**src/rtl/shift_term_encoder_if.sv**
```systemverilog
// Handshake and result bundle for shift_term_encoder: weight in, signed shift terms out.
// The master side drives the weight and accepts the result; the slave side is the encoder.
interface shift_term_encoder_if #(
    parameter int BITS  = 17,
    parameter int DEPTH = 3
) ();
    localparam int SW = $clog2(BITS + 2) + 1;

    logic                  in_valid;
    logic                  in_ready;
    logic [BITS-1:0]       weight;
    logic                  out_valid;
    logic                  out_ready;
    logic [DEPTH*SW-1:0]   shift_terms;
    logic [BITS+1:0]       remainder;
    logic                  exact;

    modport master (
        output in_valid, weight, out_ready,
        input  in_ready, out_valid, shift_terms, remainder, exact
    );

    modport slave (
        input  in_valid, weight, out_ready,
        output in_ready, out_valid, shift_terms, remainder, exact
    );
endinterface

```
**src/rtl/shift_term_encoder.sv**
```systemverilog
// Greedy nearest-power-of-two encoder: expresses a signed constant as DEPTH signed
// shift terms (+/-(n+1) meaning +/-2^n), one term per cycle, plus the residue left over.
module shift_term_encoder #(
    parameter int BITS  = 17,
    parameter int DEPTH = 3
) (
    input  logic                 clk,
    input  logic                 reset_n,
    shift_term_encoder_if.slave  bus
);
    localparam int SW = $clog2(BITS + 2) + 1;
    localparam int RW = BITS + 2;
    localparam int IW = $clog2(DEPTH + 1);

    localparam logic [1:0] IDLE = 2'd0;
    localparam logic [1:0] CALC = 2'd1;
    localparam logic [1:0] DONE = 2'd2;

    logic [1:0]            state_q, state_d;
    logic signed [RW-1:0]  r_q, r_d;
    logic [IW-1:0]         idx_q, idx_d;
    logic [DEPTH*SW-1:0]   terms_q, terms_d;
    logic                  exact_q, exact_d;

    logic [RW-1:0]         mag;
    logic [SW-1:0]         msb;
    logic                  half;
    logic [SW-1:0]         n_sel;
    logic signed [RW-1:0]  step;
    logic signed [SW-1:0]  mag_term;
    logic signed [SW-1:0]  term;

    // NOTE: every combinational output gets a default first so no path leaves it unassigned (no latches).
    always_comb begin
        mag  = r_q[RW-1] ? -r_q : r_q;
        msb  = '0;
        half = 1'b0;
        for (int i = 1; i <= BITS; i++) begin
            if (mag[i]) begin
                msb  = SW'(i);
                half = mag[i-1];
            end
        end
        // Bit below the MSB set means |r| >= 1.5*2^msb: the next power is at least as close (ties go up).
        n_sel    = (half && (msb < SW'(BITS))) ? msb + SW'(1) : msb;
        step     = RW'(1) << n_sel;
        mag_term = $signed(n_sel + SW'(1));
        term     = r_q[RW-1] ? -mag_term : mag_term;
    end

    // NOTE: next-state logic uses blocking assignments; only the always_ff below uses <=.
    always_comb begin
        state_d = state_q;
        r_d     = r_q;
        idx_d   = idx_q;
        terms_d = terms_q;
        exact_d = exact_q;
        case (state_q)
            IDLE: begin
                if (bus.in_valid) begin
                    r_d     = RW'($signed(bus.weight));
                    idx_d   = '0;
                    terms_d = '0;
                    exact_d = 1'b0;
                    state_d = CALC;
                end
            end
            CALC: begin
                if (idx_q == IW'(DEPTH)) begin
                    exact_d = (r_q == '0);
                    state_d = DONE;
                end else begin
                    if (r_q != '0) begin
                        terms_d[idx_q*SW +: SW] = term;
                        r_d = r_q[RW-1] ? r_q + step : r_q - step;
                    end
                    idx_d = idx_q + IW'(1);
                end
            end
            DONE: begin
                if (bus.out_ready) state_d = IDLE;
            end
            default: state_d = IDLE;
        endcase
    end

    // NOTE: the term register is reset too, because its contents are visible outputs that must read 0.
    always_ff @(posedge clk or negedge reset_n) begin
        if (!reset_n) begin
            state_q <= IDLE;
            r_q     <= '0;
            idx_q   <= '0;
            terms_q <= '0;
            exact_q <= 1'b0;
        end else begin
            state_q <= state_d;
            r_q     <= r_d;
            idx_q   <= idx_d;
            terms_q <= terms_d;
            exact_q <= exact_d;
        end
    end

    assign bus.in_ready    = (state_q == IDLE);
    assign bus.out_valid   = (state_q == DONE);
    assign bus.shift_terms = terms_q;
    assign bus.remainder   = r_q;
    assign bus.exact       = exact_q;
endmodule

```
**src/flat_wrapper.sv**
```systemverilog
// flat-port wrapper written by rule: the top's interface ports become plain ports
module shift_term_encoder_flat 
#(
    parameter int BITS  = 17,
    parameter int DEPTH = 3
)
  (clk, reset_n, bus_in_valid, bus_weight, bus_out_ready, bus_in_ready, bus_out_valid, bus_shift_terms, bus_remainder, bus_exact);
  shift_term_encoder_if #(.BITS(BITS), .DEPTH(DEPTH)) bus_i ();
  input  logic clk;
  input  logic reset_n;
  input wire logic [$bits(bus_i.in_valid)-1:0] bus_in_valid;
  input wire logic [$bits(bus_i.weight)-1:0] bus_weight;
  input wire logic [$bits(bus_i.out_ready)-1:0] bus_out_ready;
  output wire logic [$bits(bus_i.in_ready)-1:0] bus_in_ready;
  output wire logic [$bits(bus_i.out_valid)-1:0] bus_out_valid;
  output wire logic [$bits(bus_i.shift_terms)-1:0] bus_shift_terms;
  output wire logic [$bits(bus_i.remainder)-1:0] bus_remainder;
  output wire logic [$bits(bus_i.exact)-1:0] bus_exact;
  assign bus_i.in_valid = bus_in_valid;
  assign bus_i.weight = bus_weight;
  assign bus_i.out_ready = bus_out_ready;
  assign bus_in_ready = bus_i.in_ready;
  assign bus_out_valid = bus_i.out_valid;
  assign bus_shift_terms = bus_i.shift_terms;
  assign bus_remainder = bus_i.remainder;
  assign bus_exact = bus_i.exact;
  shift_term_encoder #(.BITS(BITS), .DEPTH(DEPTH)) u_core (.clk(clk), .reset_n(reset_n), .bus(bus_i));
endmodule
```
**config.mk**
```make
export PLATFORM = asap7
export DESIGN_NAME = shift_term_encoder_flat
export DESIGN_NICKNAME = d
export VERILOG_FILES = /design/src/rtl/shift_term_encoder_if.sv /design/src/rtl/shift_term_encoder.sv /design/src/flat_wrapper.sv
export SDC_FILE = /design/constraint.sdc
export NUM_CORES = 1
export LEC_CHECK = 0
export ABC_AREA = 1
export BUFFER_PORTS_ARGS = -buffer_cell BUFx2_ASAP7_75t_R
export CAP_MARGIN = 40
export CORE_AREA = 1 1 14.3 14.5
export CORNER = TC
export DETAILED_ROUTE_END_ITERATION = 6
export DIE_AREA = 0 0 15.3 15.5
export PLACE_DENSITY_LB_ADDON = 0.2
export SETUP_SLACK_MARGIN = 30.0
export SLEW_MARGIN = 10
export SYNTH_ARGS = -nofsm -noshare
export SYNTH_HDL_FRONTEND = slang
export SYNTH_SLANG_ARGS = --single-unit
export TNS_END_PERCENT = 5
```
**constraint.sdc**
```tcl
# times in ps, capacitances in fF
create_clock -name clk -period 690 [get_ports clk]
set_clock_uncertainty 15 [all_clocks]
set_input_delay 172.5 -clock clk [delete_from_list [all_inputs] [get_ports clk]]
set_output_delay 172.5 -clock clk [all_outputs]
set_load 1 [all_outputs]
```
After elaboration in Yosys (flattened, before gate mapping) --
Index checks and enable logic that the tools add are counted.
Word-level totals: output and inout port bits 40, register bits 42, logic and storage cells 92, bits of input ports 21
Cells by class: add/sub/neg operators 8, shifts and indexed selects 3, reduce and logical (&&, ||, !) cells 9, muxes and demuxes 57, magnitude comparators 1, equal/unequal tests 8, $mul 1
Operators by type and width (number):
- two-way mux 6 bit | 18
- two-way mux 19 bit | 4
- two-way mux 18 bit | 4
- case mux 19 bit (2 select lines) | 1
- case mux 18 bit (2 select lines) | 1
- negation 5 -> 34 bit | 1
- variable shift 6 x 34 -> 18 bit (first input constant) | 1
- variable part select 6 x 34 -> 18 bit | 1
- two-way mux 1 bit | 20
- adder 19 bit | 1
- logical NOT 19 bit | 1
- nonzero test 19 bit | 1
- left shift 1 x 6 -> 19 bit (first input constant) | 1
- subtractor 19 bit | 1
- bitwise mux 18 bit | 1
- negation 18 bit | 1
- adder 6 x 1 -> 6 bit (second input constant) | 2
- two-way mux 2 bit | 5
- AND reduction 3 bit | 3
- less-than comparator 6 x 5 -> 1 bit (second input constant) | 1
- != test 2 bit (second input constant) | 3
- negation 6 bit | 1
- case mux 2 bit (3 select lines) | 1
- == test 2 bit (second input constant) | 2
- 10 further kinds | 11

Logic depth before layout (Yosys ltp) --
Gate-level depths: netlist of the first run.
depth after elaboration 30, gate-level depth with buffers 26, depth with buffers taken out 25

Worst setup path before layout of the first run --
OpenSTA, ideal clock, no wires.
kind reg-to-reg, start point register u_core.r_q[5], in the netlist u_core.bus.remainder[5], end point register u_core.r_q[7], in the netlist u_core.bus.remainder[7], stages on the path, launching flop included 23, period minus slack after synthesis 644.9 ps, path buffers 1, data required time 646.7 ps, slack 45.1 ps, arrival 601.6 ps, setup time 28.3 ps, path through DFFASRHQNx1 -> BUFx4f -> NAND2x1 -> NOR2x2 -> NAND3x2 -> NOR3x2 -> NAND2x1 -> OAI21x1 -> XOR2x2 -> AND2x4 -> INVx2 -> AOI21x1 -> NAND2x2 -> NOR2x2 -> AOI211x1 -> NAND2x2 -> NOR2x1 -> NOR2x1 -> NOR2x1 -> NOR3x2 -> NAND2x2 -> OR3x1 -> AOI22x1
Between the ends: word-level cells in the longest chain between the ends 24, elaborated cells on any way between the ends 42, those cells by class 4 x add/sub; 1 x order compare; 1 x eq/ne; 1 x shift; 32 x mux; 3 x reduce/logical
Ends and longest elaborated chain:
- from (decl) | RTL line shift_term_encoder.sv:20 | logic signed [RW-1:0] r_q, r_d;
- from (signal assigned) | RTL line shift_term_encoder.sv:97 | r_q <= r_d;
- negation 18 bit | RTL line shift_term_encoder.sv:35 | mag = r_q[RW-1] ? -r_q : r_q;
- two-way mux 18 bit | RTL line shift_term_encoder.sv:35
- two-way mux 6 bit (13 in a row) | RTL line shift_term_encoder.sv:39 | if (mag[i]) begin
- less-than comparator 6 x 5 -> 1 bit | RTL line shift_term_encoder.sv:45 | n_sel = (half && (msb < SW'(BITS))) ? msb + SW'(1) : msb;
- logical AND 1 bit | RTL line shift_term_encoder.sv:45
- two-way mux 6 bit | RTL line shift_term_encoder.sv:45
- left shift 1 x 6 -> 19 bit | RTL line shift_term_encoder.sv:46 | step = RW'(1) << n_sel;
- subtractor 19 bit / adder 19 bit (equally long branches) | RTL line shift_term_encoder.sv:75 | r_d = r_q[RW-1] ? r_q + step : r_q - step;
- two-way mux 19 bit | RTL line shift_term_encoder.sv:75
- two-way mux 19 bit | RTL line shift_term_encoder.sv:73 | if (r_q != '0) begin
- two-way mux 19 bit | RTL line shift_term_encoder.sv:69 | if (idx_q == IW'(DEPTH)) begin
- case mux 19 bit (2 select lines) | RTL line shift_term_encoder.sv:58 | case (state_q)
Several ways; a longest one is shown, not always the timed one. The select of a mux whose other input is x is not followed. A chain may end at the register's enable or synchronous reset.

Worst setup path in the final report of the first run --
start point register u_core.r_q[3], in the netlist u_core.bus.remainder[3], end point register u_core.r_q[17], in the netlist u_core.bus.remainder[17]
Between the ends: word-level cells in the longest chain between the ends 26, elaborated cells on any way between the ends 46, those cells by class 4 x add/sub; 1 x order compare; 1 x eq/ne; 1 x shift; 36 x mux; 3 x reduce/logical
Ends and longest elaborated chain (RTL line):
- negation 18 bit | shift_term_encoder.sv:35
- two-way mux 18 bit | shift_term_encoder.sv:35
- two-way mux 6 bit (15 in a row) | shift_term_encoder.sv:39
- less-than comparator 6 x 5 -> 1 bit | shift_term_encoder.sv:45
- logical AND 1 bit | shift_term_encoder.sv:45
- two-way mux 6 bit | shift_term_encoder.sv:45
- left shift 1 x 6 -> 19 bit | shift_term_encoder.sv:46
- subtractor 19 bit / adder 19 bit (equally long branches) | shift_term_encoder.sv:75
- two-way mux 19 bit | shift_term_encoder.sv:75
- two-way mux 19 bit | shift_term_encoder.sv:73
- two-way mux 19 bit | shift_term_encoder.sv:69
- case mux 19 bit (2 select lines) | shift_term_encoder.sv:58
Several ways; a longest one is shown, not always the timed one. The select of a mux whose other input is x is not followed.

==> results by group, run 1 <==
Run status
  • Status: completed

Critical path
  • Kind of capture point of the worst setup path: flip-flop
  • R2R Setup Slk: 51 ps
  • Element type at the critical path start: flip-flop
  • CP Data Required Time: 715 ps
  • Crit-path max FO: 6
  • Worst reg-to-reg path cell count: 23
  • Worst reg2reg endpoint: u_core.bus.remainder[17]
  • Launching instance or port of the critical path: u_core.bus.remainder[3]
  • Worst flop-to-flop path startpoint: u_core.bus.remainder[3]
  • Path type of the worst setup path: reg2reg
  • Worst setup endpoint: u_core.bus.remainder[17]
  • Crit path DAT: 664 ps

Detailed routing
  • Amount of wire on M4 after detailed routing: 117 µm
  • WL M2: 656 µm
  • DR WL/cell: 1.99 µm
  • Detailed router's first-iteration violation count: 114
  • Vias: 5,409
  • Count of nets left with antenna violations after detail routing: 0
  • Total length of routed wires: 1.59 mm
  • M3 routed WL: 767 µm
  • First-pass iteration count of the detailed router: 3
  • Average via count per standard cell: 6.77
  • Number of design rule violations left after detail routing: 0

Synth
  • Total of flip-flops plus latches after synthesis: 42
  • Area contributors post-synth: DFFASRHQNx1, AOI21x1, XOR2x2, OAI21x1, NOR2x1
  • Fraction of post-synthesis cell area in the top cell type by area: 0.229
  • Dominant combinational cell family by area after synthesis: compound AO/OA/AOI/OAI gates
  • Cell accounting for the most synthesized area: DFFASRHQNx1
  • Fraction of synthesized cell area in xor and xnor cells: 0.0833
  • Mapped Avg Cell Area: 0.123 µm²
  • Post-synthesis simple-gate area fraction: 0.279
  • Fraction of the yosys area taken by sequential cells: 0.229
  • Number of library cell types mapped by synthesis: 36
  • Total of warnings raised by yosys: 1
  • Adder and majority cell fraction of the synthesized area: 0
  • Post-synthesis instance area: 69.5 µm²
  • Synthesized instance count: 567
  • Compound-Gate Fraction of Synth Area: 0.315

Global route
  • Pin count of the biggest net entering global routing: 43
  • Global route overflow: 0
  • Vias in the first global route: 5,008
  • Global-route usage over all layers: 0.0820
  • First-pass GRT wire length: 2.51 mm

Clocking
  • CTS root buf: BUFx4
  • Number of buffers on the longest clock path: 2
  • CTS tree: built
  • Max H-tree Level: 2
  • Post-cts hold buffer count: 0
  • Clock buffer count from CTS: 5
  • Clock latency on the worst-skew pair: 58 ps
  • Clock transition at the registers of the reported paths: 26 ps
  • Sinks on the clock net: 42

Die
  • Initial Util: 0.397
  • Number of primary I/O pins: 61
  • Cell row count: 49
  • Horizontal extent of the die: 15.3 µm
  • Core box area: 175 µm²
  • Die boundary height: 15.5 µm
  • Area of the die: 237 µm²

Timing
  • Final min period: 639 ps
  • PnR worst setup slack: 50.9 ps
  • Part of the cycle the worst path needs: 0.926
  • Measured slew at the worst slew-check pin: 206 ps
  • Final setup violating endpoints: 0
  • Final Hold Fails: 0
  • Max-slew violations: 0
  • Max-slew headroom: 0.355
  • FMAX: 1560 MHz
  • Unrepaired setup endpoints after global routing: false

Placement
  • Buffers on Ports: 60
  • Setup slack at placement: -12.4 ps
  • Final estimated routing congestion in global placement: 0.604
  • DPL Wire Length: 1.29 mm

Finish
  • Count of antenna diodes in the layout: 0
  • Total number of nets in the final design: 721
  • Synth-to-Final Area Change: 18.3%
  • Fraction of layout instances using a drive strength above 1: 0.314

Hold path
  • Path class of the lowest-slack min-delay path: reg2reg

Run
  • Max_cap viols: 0
-- registers in the layout, summed over array words and instances (netlist names) --
register	flops
u_core.bus.remainder	19
u_core.bus.shift_terms	18
u_core.idx_q	2
u_core.state_q	2
u_core.bus.exact	1
-- stage by stage --
stage	hold slack [ps]	util	setup TNS, ps	area (µm²)	cells
floorplan	47.3	-	0	71.3	608
global placement	49.3	0.446	-22.7	78.1	760
detailed placement	50.4	0.446	-57.0	78.1	760
CTS	49.6	0.458	0	80.2	779
global route	53.1	0.470	0	82.2	799
finish	50.6	0.470	0	82.2	799
-- synth_stat cells --
master,count
INVx1,78
AOI21x1,73
NOR2x1,63
NAND2x1,52
OAI21x1,48
DFFASRHQNx1,42
XOR2x2,35
AO21x1,21
AO32x1,19
BUFx2,18
NAND3x1,12
AND2x2,10
NAND2x2,10
INVx2,9
NOR2x2,9
OA21x2,9
OR3x1,8
AND3x1,6
AOI22x1,6
AOI211x1,5
BUFx6f,4
AND4x1,3
BUFx3,3
NOR3x1,3
OA22x2,3
OAI22x1,3
AND2x4,2
BUFx4f,2
NAND3x2,2
NOR3x2,2
OR4x1,2
AOI221x1,1
INVx5,1
OR5x1,1
TIEHIx1,1
XOR2x1,1
-- final cells by class --
class                           instances  area, µm²
Clock buffer                            7      0.758
Clock inverter                          1      0.117
Fill cell                             978       92.8
Inverter                               88       4.13
Multi-Input combinational cell        409       47.3
Sequential cell                        42       15.9
Tap cell                               98       2.86
Tie cell                               42       1.84
Timing Repair Buffer                  112       9.27
-- metal layers --
| layer | track usage | up-vias | share of wire |
|---|---|---|---|
| M1 | - | 2092 | - |
| M3 | 0.158 | 262 | 0.48 |
| M4 | 0.0169 | 55 | 0.073 |
| M7 | 0 | - | 0 |
| M5 | 0.0214 | 0 | 0.032 |
| M2 | 0.204 | 3000 | 0.41 |
| M6 | 0 | 0 | 0 |
-- how the worst min path moves through the flow --
| stage | from | to | depth (start not counted) |
|---|---|---|---|
| 2_1_floorplan | u_core.idx_q[1] | u_core.idx_q[1] | 1 |
| 3_3_place_gp | u_core.idx_q[1] | u_core.idx_q[1] | 1 |
| 3_5_place_dp | u_core.idx_q[1] | u_core.idx_q[1] | 1 |
| 4_1_cts | u_core.idx_q[1] | u_core.idx_q[1] | 1 |
| 5_1_grt | u_core.idx_q[1] | u_core.idx_q[1] | 1 |
| 6_report | u_core.idx_q[1] | u_core.idx_q[1] | 1 |
-- worst max-delay path, cell delays in order (launching register included) --
cell,delay [ps]
DFFASRHQNx1,74
BUFx3,27
BUFx3,23
INVx1,30
OAI21x1,28
XOR2x2,47
AOI211x1,13
OA21x2,30
OAI21x1,19
AOI21x1,22
NAND2x2,20
NOR2x2,19
XOR2x2,33
AOI21x1,30
INVx2,29
NOR2x2,16
NOR2x1,16
OAI21x1,28
NOR2x2,19
NOR2x2,16
NAND2x2,11
NOR2x2,20
NAND3x1,14
AOI21x1,13
-- cell families (layout without fill, tap and decap cells) --
group                  after synthesis  after routing
other                                1             42
XOR/XNOR                            36             36
AO/OA/AOI/OAI                      188            188
flip-flops                          42             42
AND/OR/NAND/NOR                    185            185
buffers and inverters              115            208
-- repair_timing --
item,CTS,global route
gates resized for setup,1,8
endpoints found under the setup margin,15,15
pin swaps,3,13
setup buffers,11,20
-- layout by cell type (no fill, tap or decap), types with 5 or more instances in the layout --
cell type | Yosys | final
BUFx6f | 4 | 6
AOI22x1 | 6 | 6
INVx1 | 78 | 73
OAI21x1 | 48 | 48
AND2x2 | 10 | 10
AO32x1 | 19 | 19
TIEHIx1 | 1 | 42
AO21x1 | 21 | 20
NOR2x1 | 63 | 63
AND3x1 | 6 | 6
AOI21x1 | 73 | 73
XOR2x2 | 35 | 35
INVx2 | 9 | 13
BUFx3 | 3 | 46
NAND2x2 | 10 | 11
NAND3x1 | 12 | 11
BUFx2 | 18 | 61
BUFx4 | 0 | 5
OA21x2 | 9 | 9
OR3x1 | 8 | 8
DFFASRHQNx1 | 42 | 42
NOR2x2 | 9 | 9
NAND2x1 | 52 | 51
AOI211x1 | 5 | 5
Power of run 1 is not shown: default switching activity piles up to over one toggle a cycle in this logic, so the estimate is an artifact.
==> inputs of run 2 (changes only) <==
- PLACE_DENSITY: default -> 0.7
- PLACE_DENSITY_LB_ADDON: 0.2 -> default
==> results by group, run 2 (synthesized netlist as in run 1, its figures left out) <==
Run status
  • Status: completed

Critical path
  • Master of the slowest instance on the critical path: DFFASRHQNx1
  • Path type of the worst setup path: reg2reg
  • CP Data Required Time: 726 ps
  • Element type at the critical path start: flip-flop
  • Worst flop-to-flop path startpoint: u_core.bus.remainder[1]
  • R2R Setup Slk: 42 ps
  • Crit path max-delay family: simple AND/OR/NAND/NOR gates
  • CP dominant cell by count: NOR2x2
  • Number of buffer and inverter instances along the worst setup path: 2
  • Largest incremental delay on the critical path: 75 ps
  • Crit-path max FO: 8
  • Critical Path Stages: 24
  • Crit path DAT: 684 ps
  • Series of cell instances along the critical path: NAND2x2 > NOR2x2 > NAND3x2 > NOR3x2 > AOI21x1 > XOR2x2 > NOR2x2 > OAI21x1 > OAI21x1 > NAND2x1 > AOI21x1 > BUFx3 > AOI21x1 > BUFx6f > NAND2x2 > NOR2x2 > NOR2x1 > OAI21x1 > NOR2x2 > NOR2x2 > NAND2x2 > NOR2x2 > NAND3x1 > AOI21x1
  • Kind of capture point of the worst setup path: flip-flop
  • Launching instance or port of the critical path: u_core.bus.remainder[1]
  • Worst reg-to-reg path cell count: 24

Global route
  • GRT M4 Usage: 0.0204
  • Vias in the first global route: 5,051
  • Global-route usage over all layers: 0.0813
  • GR peak layer: M2
  • First-pass GRT wire length: 2.51 mm
  • M2 usage in global routing: 0.193
  • Pin count of the biggest net entering global routing: 43
  • Global route overflow: 0
  • Global-route track usage on M3: 0.169

Finish
  • Total number of nets in the final design: 735
  • Leading cell type in the layout, fill and taps excluded: AOI21x1
  • Post-route core utilization: 0.478
  • Total non-filler cell area in the finished layout: 83.7 µm²
  • Multi-input gate area in the final layout: 47.5 µm²
  • Most frequent cells in the layout: AOI21x1, INVx1, NOR2x1
  • Count of antenna diodes in the layout: 0
  • Sequential cell area: 15.9 µm²
  • Fraction of layout instances using a drive strength above 1: 0.331
  • Flip-flop count of the largest register after layout: 19
  • Number of filler instances in the final layout: 836
  • Post-layout instance count excluding filler cells: 813
  • Synth-to-Final Area Change: 20.4%

Detailed routing
  • Total length of routed wires: 1.62 mm
  • Number of design rule violations left after detail routing: 0
  • First-pass iteration count of the detailed router: 4
  • Average via count per standard cell: 6.79
  • Count of nets left with antenna violations after detail routing: 0
  • Detailed router's first-iteration violation count: 72
  • DR WL/cell: 2.00 µm
  • Vias: 5,518

Placement
  • Placed inst area: 78.0 µm²
  • Final estimated routing congestion in global placement: 0.578
  • DPL Wire Length: 1.29 mm
  • Buffers on Ports: 60
  • Post-placement cell count: 759

Clocking
  • Number of buffers on the longest clock path: 2
  • Clock latency on the worst-skew pair: 59 ps
  • CTS tree: built
  • Max H-tree Level: 2
  • Sinks on the clock net: 42
  • CTS root buf: BUFx4
  • Clock buffer count from CTS: 5
  • Clock transition at the registers of the reported paths: 29 ps
  • Post-cts hold buffer count: 0

Timing
  • Final setup violating endpoints: 0
  • Measured slew at the worst slew-check pin: 209 ps
  • Unrepaired setup endpoints after global routing: false
  • Final Hold Fails: 0
  • Max-slew violations: 0
  • Final min period: 648 ps
  • Max-slew headroom: 0.345
  • Part of the cycle the worst path needs: 0.940
  • FMAX: 1540 MHz

Hold path
  • Cell depth of the worst hold path: 1
  • Worst hold start: u_core.idx_q[1]
  • Path class of the lowest-slack min-delay path: reg2reg

Die
  • Cell row count: 49
  • Core box area: 175 µm²
  • Area of the die: 237 µm²
  • Horizontal extent of the die: 15.3 µm
  • Number of primary I/O pins: 61
  • Initial Util: 0.397
  • Die boundary height: 15.5 µm

Run
  • Max_cap viols: 0
==> run 2: cell type report <==
class                   count  share of cell area
clock buffers               5             0.00610
clock inverters             3             0.00366
inverters                  88              0.0497
multi-input cells         409               0.568
flip-flops and latches     42               0.190
well taps                  98              0.0341
tie cells                  42              0.0220
repair buffers            126               0.126
==> run 2: repair_timing <==
action,in CTS,in global routing
setup buffers,10,36
gates resized for setup,2,12
endpoints found under the setup margin,15,15
pin swaps,3,29
==> run 2: worst paths after layout <==
| kind | to |
|---|---|
| max in group asynchronous | u_core.bus.remainder[17] |
| worst min register to register | u_core.idx_q[1] |
| min in group asynchronous | u_core.bus.remainder[5] |
| worst max register to register | u_core.bus.remainder[17] |
| worst max-delay path | u_core.bus.remainder[17] |
| worst min-delay path | u_core.idx_q[1] |
==> run 2: through the flow <==
step	TNS [ps]	hold slack (ps)	setup slack (ps)
3_3_place_gp	0	49.2	10.2
3_5_place_dp	-3.51	50.0	-2.07
4_1_cts	0	48.8	30.7
2_1_floorplan	0	47.3	45.1
5_1_grt	0	50.7	24.9
6_report	0	48.4	41.7
==> run 2: worst register-to-register path, delay by kind of cell, from the launching register on <==
family | cells | stage delay (ps)
and+or+nand+nor | 14 | 305
AOI/OAI and AO/OA | 7 | 151
xor gates and xnor gates | 1 | 38
buffers and inverters | 2 | 55
DFF | 1 | 75
==> run 2: routing by layer <==
metal	part of all wire	routed length, µm
M7	0	0
M6	0	0
M5	0.014	22
M4	0.11	172
M3	0.51	832
M2	0.37	596
Power of run 2 is left out for the same reason.
